## src/rtl/hier_trace_pkg.sv

```systemverilog
// Shared types and helpers for the hierarchical trace-capture stage.
// Used by hier_trace_capture and hier_trace_fifo.
package hier_trace_pkg;

    typedef enum logic [1:0] {
        IDLE    = 2'd0,
        ARMED   = 2'd1,
        CAPTURE = 2'd2,
        DONE    = 2'd3
    } trace_state_t;

    // One extra pointer bit distinguishes full from empty when the indices match.
    function automatic int ptr_w(input int depth);
        return $clog2(depth) + 1;
    endfunction

endpackage

```

## src/rtl/hier_trace_fifo.sv

```systemverilog
// Power-of-two FIFO with wrap-bit pointers, synchronous flush and a gated head output.
// The head reads as zero whenever the FIFO is empty.
module hier_trace_fifo
    import hier_trace_pkg::*;
#(
    parameter int DEPTH   = 8,
    parameter int ENTRY_W = 2
) (
    input  logic               clk,
    input  logic               reset,
    input  logic               flush,
    input  logic               push,
    input  logic [ENTRY_W-1:0] push_data,
    input  logic               pop,
    output logic               full,
    output logic               empty,
    output logic [ENTRY_W-1:0] head
);

    localparam int PTR_W  = ptr_w(DEPTH);
    localparam int ADDR_W = PTR_W - 1;
    localparam logic [PTR_W-1:0] PTR_ONE = PTR_W'(1);

    logic [PTR_W-1:0]   wr_ptr;
    logic [PTR_W-1:0]   rd_ptr;
    logic [ENTRY_W-1:0] mem [DEPTH];
    logic               do_push;
    logic               do_pop;

    assign empty = (wr_ptr == rd_ptr);
    assign full  = (wr_ptr[PTR_W-1] != rd_ptr[PTR_W-1]) &&
                   (wr_ptr[ADDR_W-1:0] == rd_ptr[ADDR_W-1:0]);

    // A push into a full FIFO is accepted only when a pop frees the slot this cycle.
    assign do_push = push && (!full || pop);
    assign do_pop  = pop && !empty;

    assign head = empty ? '0 : mem[rd_ptr[ADDR_W-1:0]];

    always_ff @(posedge clk or posedge reset) begin
        if (reset) begin
            wr_ptr <= '0;
            rd_ptr <= '0;
        end else if (flush) begin
            wr_ptr <= '0;
            rd_ptr <= '0;
        end else begin
            if (do_push) wr_ptr <= wr_ptr + PTR_ONE;
            if (do_pop)  rd_ptr <= rd_ptr + PTR_ONE;
        end
    end

    always_ff @(posedge clk) begin
        if (do_push && !flush) mem[wr_ptr[ADDR_W-1:0]] <= push_data;
    end

endmodule

```

## src/rtl/hier_trace_capture.sv

```systemverilog
// Trigger-started trace capture of probe samples into a FIFO drained over valid/ready.
// Define HIER_TRACE_TIMESTAMP_EN to prefix each entry with a free-running TS_W-bit cycle stamp.
module hier_trace_capture
    import hier_trace_pkg::*;
#(
    parameter int WIDTH   = 2,
    parameter int DEPTH   = 8,
    parameter int CAP_LEN = 16,
    parameter int TS_W    = 16,
`ifdef HIER_TRACE_TIMESTAMP_EN
    localparam int ENTRY_W = TS_W + WIDTH
`else
    localparam int ENTRY_W = WIDTH
`endif
) (
    input  logic               clk,
    input  logic               reset,
    input  logic               arm_i,
    input  logic               abort_i,
    input  logic               trig_i,
    input  logic [WIDTH-1:0]   probe_i,
    input  logic               rd_ready_i,
    output logic               rd_valid_o,
    output logic [ENTRY_W-1:0] rd_data_o,
    output trace_state_t       state_o,
    output logic               overflow_o,
    output logic               done_o
);

    localparam logic [15:0] CAP_LAST = 16'(CAP_LEN - 1);

    generate
        if (DEPTH < 2 || (DEPTH & (DEPTH - 1)) != 0 || CAP_LEN < 1 || CAP_LEN > 65535 || TS_W < 1) begin : g_bad_params
            $error("hier_trace_capture: illegal parameter set");
        end
    endgenerate

    trace_state_t       state;
    trace_state_t       next_state;
    logic [15:0]        sample_cnt;
    logic               last_sample;
    logic               push;
    logic               enter_armed;
    logic               clear_ovf;
    logic               pop;
    logic               fifo_full;
    logic               fifo_empty;
    logic [ENTRY_W-1:0] push_data;

    assign last_sample = (sample_cnt == CAP_LAST);

    always_ff @(posedge clk or posedge reset) begin
        if (reset) state <= IDLE;
        else       state <= next_state;
    end

    always_comb begin
        next_state = state;
        if (abort_i) begin
            next_state = IDLE;
        end else begin
            case (state)
                IDLE:    if (arm_i)  next_state = ARMED;
                ARMED:   if (trig_i) next_state = last_sample ? DONE : CAPTURE;
                CAPTURE: if (last_sample) next_state = DONE;
                DONE:    if (arm_i)  next_state = ARMED;
                default: next_state = IDLE;
            endcase
        end
    end

    // Abort masks every other action so nothing is written in the flush cycle.
    always_comb begin
        push        = 1'b0;
        enter_armed = 1'b0;
        clear_ovf   = 1'b0;
        if (!abort_i) begin
            push        = (state == ARMED && trig_i) || (state == CAPTURE);
            enter_armed = arm_i && (state == IDLE || state == DONE);
            clear_ovf   = arm_i && (state == DONE);
        end
    end

    // Counts attempted samples, so dropped writes still advance toward CAP_LEN.
    always_ff @(posedge clk or posedge reset) begin
        if (reset)            sample_cnt <= '0;
        else if (enter_armed) sample_cnt <= '0;
        else if (push)        sample_cnt <= sample_cnt + 16'd1;
    end

    always_ff @(posedge clk or posedge reset) begin
        if (reset)                           overflow_o <= 1'b0;
        else if (push && fifo_full && !pop)  overflow_o <= 1'b1;
        else if (clear_ovf)                  overflow_o <= 1'b0;
    end

`ifdef HIER_TRACE_TIMESTAMP_EN
    localparam logic [TS_W-1:0] TS_ONE = TS_W'(1);
    logic [TS_W-1:0] ts_cnt;

    always_ff @(posedge clk or posedge reset) begin
        if (reset) ts_cnt <= '0;
        else       ts_cnt <= ts_cnt + TS_ONE;
    end

    assign push_data = {ts_cnt, probe_i};
`else
    assign push_data = probe_i;
`endif

    assign pop = rd_valid_o && rd_ready_i;

    hier_trace_fifo #(
        .DEPTH   (DEPTH),
        .ENTRY_W (ENTRY_W)
    ) u_fifo (
        .clk       (clk),
        .reset     (reset),
        .flush     (abort_i),
        .push      (push),
        .push_data (push_data),
        .pop       (pop),
        .full      (fifo_full),
        .empty     (fifo_empty),
        .head      (rd_data_o)
    );

    assign rd_valid_o = !fifo_empty;
    assign state_o    = state;
    assign done_o     = (state == DONE);

endmodule
```

## config.mk

```make
export PLATFORM = ihp-sg13g2
export DESIGN_NAME = hier_trace_capture
export DESIGN_NICKNAME = d
export VERILOG_FILES = /design/src/rtl/hier_trace_pkg.sv /design/src/rtl/hier_trace_fifo.sv /design/src/rtl/hier_trace_capture.sv
export SDC_FILE = /design/constraint.sdc
export NUM_CORES = 1
export LEC_CHECK = 0
export BUFFER_PORTS_ARGS = -buffer_cell sg13g2_buf_4
export CAP_MARGIN = 20
export CORE_UTILIZATION = 30
export CTS_CLUSTER_SIZE = 4
export DETAILED_ROUTE_END_ITERATION = 8
export SLEW_MARGIN = 20
export SYNTH_ARGS = -nofsm -noshare
export SYNTH_HDL_FRONTEND = slang
export SYNTH_SLANG_ARGS = --single-unit
```

## constraint.sdc

```tcl
create_clock -name clk -period 1.5 [get_ports clk]
set_clock_uncertainty 0.1 [all_clocks]
set_input_delay 0.15 -clock clk [delete_from_list [all_inputs] [get_ports clk]]
set_output_delay 0.15 -clock clk [all_outputs]
set_load 0.005 [all_outputs]
```

Yosys cells after proc, flatten, opt, wreduce, memory -nomap -nowiden --
Memories as Yosys holds them, arrays and structs flattened. Index checks and enable logic that the tools add are counted.
Storage, ports and cells: memories 1, bits in registers 27, word-level logic and storage cells 63, memory bits (writable) 16
Memory list:
- u_fifo.mem | depth 8, width 2, rd ports 1, clocked after memory_dff 0, wr ports 1, RTL line hier_trace_fifo.sv:26 | logic [ENTRY_W-1:0] mem [DEPTH];
Operators by class: $add $sub $neg 3, reductions and logical operators 24, mux-type cells 20, eq/ne operators 10
Operators with widths (number):
- $mux W16 | 2
- $add A16 B1 Y16 const B | 1
- $eq A16 B4 Y1 const B | 1
- $mux W4 | 4
- $logic_and A1 B1 Y1 | 10
- $mux W2 | 5
- $add A4 B1 Y4 const B | 2
- $mux W1 | 8
- $reduce_bool A2 Y1 | 4
- $ne A3 B3 Y1 const B | 2
- $pmux W2 S3 | 1
- $eq A2 B2 Y1 const B | 2
- $eq A4 B4 Y1 | 1
- $logic_not A1 Y1 | 4
- $eq A3 B3 Y1 | 1
- $logic_or A1 B1 Y1 | 3
- $ne A3 B1 Y1 const B | 1
- $reduce_and A3 Y1 | 1
- $eq A2 B1 Y1 const B | 1
- $logic_not A2 Y1 | 1
- $reduce_or A2 Y1 | 1
- $ne A1 B1 Y1 | 1

Logic depth before layout (Yosys ltp) --
word-level depth 8, mapped depth 7, mapped depth without buffers 4

Cells and area by module --
A second synthesis with hierarchy kept.
Unflattened totals: cells, all modules 251, area total of the unflattened synthesis 4488.8 µm²
Modules (own cells, without submodules):
- hier_trace_fifo | instances 1, cells an instance 125, sequential area each 1175.7 µm², area an instance 2482.1 µm²
- hier_trace_capture | instances 1, cells an instance 126, sequential area each 930.8 µm², area an instance 2006.7 µm²

Least setup slack after synthesis --
OpenSTA, ideal clock, no wires.
path kind register to register, from reg u_fifo.rd_ptr[0], to mem u_fifo.mem[0][0], cell stages (with the launch flop) 7, clock period less this slack 1206 ps, arrival 985 ps, path buffers 2, setup time 122 ps, slack 294 ps, data required time 1278 ps, path through dfrbpq_1 buf_16 xor2_1 nor3_2 buf_8 a221oi_1 mux2_1
Between the ends: word-level cells in the longest chain between the ends 8, elaborated cells on any way between the ends 11, those cells by class eq/ne: 2; mux: 2; reduce/logical: 7
Ends and longest elaborated chain:
- start, declared | RTL line hier_trace_fifo.sv:25 | logic [PTR_W-1:0] rd_ptr;
- start signal, assigned | RTL line hier_trace_fifo.sv:49 | if (do_pop) rd_ptr <= rd_ptr + PTR_ONE;
- $eq A4 B4 Y1 or $eq A3 B3 Y1 (tied branches) | RTL line hier_trace_fifo.sv:30, hier_trace_fifo.sv:32
- $logic_not A1 Y1 or $logic_and A1 B1 Y1 (tied branches) | RTL line hier_trace_capture.sv:128, hier_trace_fifo.sv:31
- $logic_and A1 B1 Y1 or $logic_not A1 Y1 (tied branches) | RTL line hier_trace_capture.sv:111, hier_trace_fifo.sv:35
- $logic_or A1 B1 Y1 (*) | RTL line hier_trace_fifo.sv:35 | assign do_push = push && (!full || pop);
- $logic_and A1 B1 Y1 (*) | RTL line hier_trace_fifo.sv:35
- $logic_and A1 B1 Y1 (*) | RTL line hier_trace_fifo.sv:54 | if (do_push && !flush) mem[wr_ptr[ADDR_W-1:0]] <= push_data;
- $mux W1 (*) | RTL line hier_trace_fifo.sv:54
- $mux W1 (not written as such) (*) | RTL line hier_trace_fifo.sv:54
- end, declared | RTL line hier_trace_fifo.sv:26
Mark *: on every way between the ends. The rest lies on a longest branch, timed or not.

Worst setup path after layout --
from reg u_fifo.wr_ptr[2], to out rd_data_o[0]
Between the ends: word-level cells in the longest chain between the ends 2
Ends and longest elaborated chain:
- start, declared | RTL line hier_trace_fifo.sv:24 | logic [PTR_W-1:0] wr_ptr;
- start signal, assigned | RTL line hier_trace_fifo.sv:48 | if (do_push) wr_ptr <= wr_ptr + PTR_ONE;
- $eq A4 B4 Y1 | RTL line hier_trace_fifo.sv:30 | assign empty = (wr_ptr == rd_ptr);
- $mux W2 | RTL line hier_trace_fifo.sv:38 | assign head = empty ? '0 : mem[rd_ptr[ADDR_W-1:0]];
- end, declared | RTL line hier_trace_capture.sv:24 | output logic [ENTRY_W-1:0] rd_data_o,
No other way between the ends.

==> flow_summary.rst <==
.. list-table::
   :header-rows: 1

   * - Metric
     - Value
   * - Fraction of layout instances using a drive strength above 1
     - 0.09150
   * - Overflow left after global routing
     - 0
   * - Final Wtd Congestion
     - 0.4505
   * - Synth Flop Type
     - sg13g2_dfrbpq_1
   * - Count of unique library cells instantiated by Yosys
     - 33
   * - Synthesized netlist cell count
     - 250
   * - Final count of pins violating max slew
     - 0
   * - TritonCTS clock tree
     - done
   * - Period minus WS final
     - 1.356 ns
   * - Main area contributors after synthesis
     - sg13g2_dfrbpq_1 46%, sg13g2_mux2_1 10%, sg13g2_a21oi_1 3.6%, sg13g2_mux4_1 3.3%, sg13g2_a221oi_1 3.2%
   * - Metal2 wire length
     - 3.973 mm
   * - Total Metal4 wirelength after detailed routing
     - 97 µm
   * - Sum of negative setup slack
     - 0 ns
   * - Multi-input logic area
     - 0.002099 mm²
   * - Port buffer count
     - 14
   * - Critical Path Start
     - u_fifo.wr_ptr[2]
   * - Via density
     - 6.203
   * - First-pass detailed-route iteration total
     - 4
   * - Launch point of the worst hold path
     - probe_i[1]
   * - Total detailed-routing wirelength
     - 7.130 mm
   * - Latest clock arrival within the worst-skew pair
     - 0.23 ns
   * - Leakage
     - 636.0 nW
   * - Metal4 usage
     - 0
   * - Number of clock sinks
     - 43
   * - Remaining design rule violation count
     - 0
   * - Per-instance average area after synthesis
     - 18.30 µm²
   * - Initial antenna violation count
     - 0
   * - Power Density
     - 533.1 mW/mm²
   * - Pins over their fanout limit
     - 0
   * - Classification of the worst-slack hold path
     - in -> reg
   * - Worst IR Drop VDD
     - 3.999 mV
   * - NumNets Final
     - 311
   * - Endpoint kind of the worst setup timing path
     - primary output
   * - Number of well-tap cells placed
     - 0
   * - Antenna diode count
     - 0
   * - Largest net degree at the start of global routing
     - 9
   * - Yosys warns
     - 1
   * - Number of fill cells
     - 965
   * - Overall die height
     - 158.5 µm
   * - Global Route Metal2 Usage
     - 0.1034
   * - Category of the worst setup path launch point
     - flip-flop
   * - Max frequency
     - 737.5 MHz
   * - Synthesized flop and latch total
     - 43
   * - Max-capacitance violation count
     - 0
   * - Per-cell routed wire length
     - 23.30 µm
   * - Setup repair after global routing missed its margin
     - no
   * - Root buffer cell
     - sg13g2_buf_4
   * - Core utilization of the finished layout
     - 0.3353
   * - Cell area after technology mapping
     - 0.004576 mm²
   * - Die area
     - 0.02512 mm²
   * - I/O pin cnt
     - 15
   * - Total half-perimeter wirelength after legalization and detailed placement
     - 5.431 mm
   * - Share of the yosys chip area belonging to registers
     - 0.4604
   * - Req. time, crit path
     - 1.25 ns
   * - Layer with the highest usage
     - Metal2
   * - Core area
     - 0.01486 mm²
   * - Register cell area after layout
     - 0.002107 mm²
   * - Area leader, netlist
     - sg13g2_dfrbpq_1
   * - Arrival time worst endpoint
     - 1.11 ns
   * - Global-route usage over all layers
     - 0.03993
   * - Critical setup path kind
     - reg -> out
   * - GR Metal3 Demand/Resource
     - 0.06132
   * - Post-synth top cells
     - 43 x sg13g2_dfrbpq_1, 26 x sg13g2_mux2_1, 18 x sg13g2_a21oi_1, 17 x sg13g2_nand2_1, 15 x sg13g2_nor2_1
   * - Vias in the first global route
     - 1914
   * - Clock transition at the register clock pins on the worst setup and hold paths after CTS
     - 0.04 ns
   * - Num rows
     - 32
   * - Starting density of the core
     - 0.3079
   * - Max H-tree Level
     - 3
   * - Number of CTS-inserted buffers
     - 9
   * - Worst-margin pin slew
     - 0.3219 ns
   * - Number of vias after detailed routing
     - 1898
   * - Final worst path period share
     - 0.9040
   * - Worst reg2reg startpoint
     - u_fifo.wr_ptr[2]
   * - PnR Total Power
     - 2.657 mW
   * - Number of DRC markers after the initial detailed-route iteration
     - 115
   * - Final Hold Fails
     - 0
   * - Post-synthesis to final-layout area growth
     - 8.922%
   * - Die span in x
     - 158.5 µm
   * - Library cell with the highest instance count after synthesis
     - sg13g2_dfrbpq_1
   * - Largest fanout of any net on the critical path
     - 7
   * - Area share of the largest cell type after synthesis
     - 0.4604
   * - Worst relative slew slack
     - 0.8716
   * - Final Hold Slack
     - 0.03370 ns
   * - Number of buffers on the longest clock path
     - 2
   * - Residual antenna-violating net count after detailed routing
     - 0
   * - Number of setup violations in the final report
     - 0
   * - First-pass GRT wire length
     - 11.55 mm
   * - Status
     - completed
   * - Metal3 routed WL
     - 3.058 mm
-- worst paths after layout --
| kind | endpoint | slack [ns] | cells after the start |
|---|---|---|---|
| setup reg to reg | u_fifo.mem[7][0] | 0.18 | 5 |
| hold reg to reg | overflow_o | 0.21 | 2 |
| hold / removal | u_fifo.mem[5][1] | 0.03 | 2 |
| setup / recovery | rd_data_o[0] | 0.14 | 5 |
| max in group asynchronous | sample_cnt[7] | 0.86 | 3 |
| min in group asynchronous | sample_cnt[11] | 0.13 | 2 |
-- power by group --
part | switching, mW | internal (mW) | total [mW]
clock | 0.263 | 0.230 | 0.493
sequential | 0.0517 | 1.70 | 1.75
combinational | 0.203 | 0.208 | 0.412
-- critical path: stages, from the launching register on --
cell,delay [ns]
sg13g2_dfrbpq_1,0.22
sg13g2_xor2_1,0.12
sg13g2_nor4_2,0.22
sg13g2_buf_2,0.17
sg13g2_a21oi_1,0.05
sg13g2_buf_4,0.08
-- cells in the final DEF (no fill, tap or decap), drive strengths merged, types with 2 or more instances in the layout --
| cell type | count |
|---|---|
| nand3b | 6 |
| a221oi | 10 |
| and4 | 3 |
| nor2b | 10 |
| or3 | 7 |
| mux2 | 26 |
| a21o | 2 |
| nand2 | 17 |
| nor4 | 6 |
| mux4 | 4 |
| nand4 | 4 |
| o21ai | 14 |
| nor3 | 5 |
| buf | 52 |
| and2 | 2 |
| xnor2 | 2 |
| nor2 | 15 |
| dfrbpq | 43 |
| inv | 18 |
| xor2 | 4 |
| nand3 | 9 |
| and3 | 2 |
| nand2b | 7 |
| tiehi | 16 |
| a21oi | 19 |
-- layout make-up --
class	count	share of cell area
sequential	43	0.4226
timing repair buffer	44	0.08700
clock buffer	9	0.02621
tie	16	0.02330
clock inverter	5	0.005460
multi-input combinational	176	0.4212
inverter	13	0.01420
-- cells by family after synthesis --
family / count (synthesis) / share of synthesized area
muxes: 30 / 0.1364
other: 1 / 0.001586
and+or+nand+nor: 94 / 0.1947
xor gates and xnor gates: 6 / 0.01903
AOI/OAI and AO/OA: 46 / 0.1063
DFF: 43 / 0.4604
buffers and inverters: 30 / 0.08168
-- through the flow --
| stage | instance area, µm² | worst slack, ns | std cells |
|---|---|---|---|
| 2_1_floorplan | 4685 | 0.2936 | 265 |
| 3_3_place_gp | 4795 | 0.2077 | 291 |
| 3_5_place_dp | 4795 | 0.1886 | 291 |
| 4_1_cts | 4981 | 0.06759 | 306 |
| 5_1_grt | 4984 | 0.03885 | 306 |
| 6_report | 4984 | 0.1440 | 306 |
-- timing repair --
| action | CTS | global route |
|---|---|---|
| setup buffers | 0 | 0 |
| hold buffers | 1 | 0 |
| endpoints found under the setup margin | 3 | 2 |
| gates resized for setup | 1 | 2 |
| hold endpoints to repair | 1 | 0 |
| cloned | 0 | 0 |
-- layer usage --
metal,part of all wire,vias up
Metal4,0.014,0
Metal3,0.43,28
Metal1,-,1029
Metal5,0,-
Metal2,0.56,841
-- sequential cells by signal, summed over array words and instances, names as in the netlist --
name,count
overflow_o,1
u_fifo.wr_ptr,4
state_o,2
sample_cnt,16
u_fifo.rd_ptr,4
u_fifo.mem,16
(Power assumes the default switching activity.)
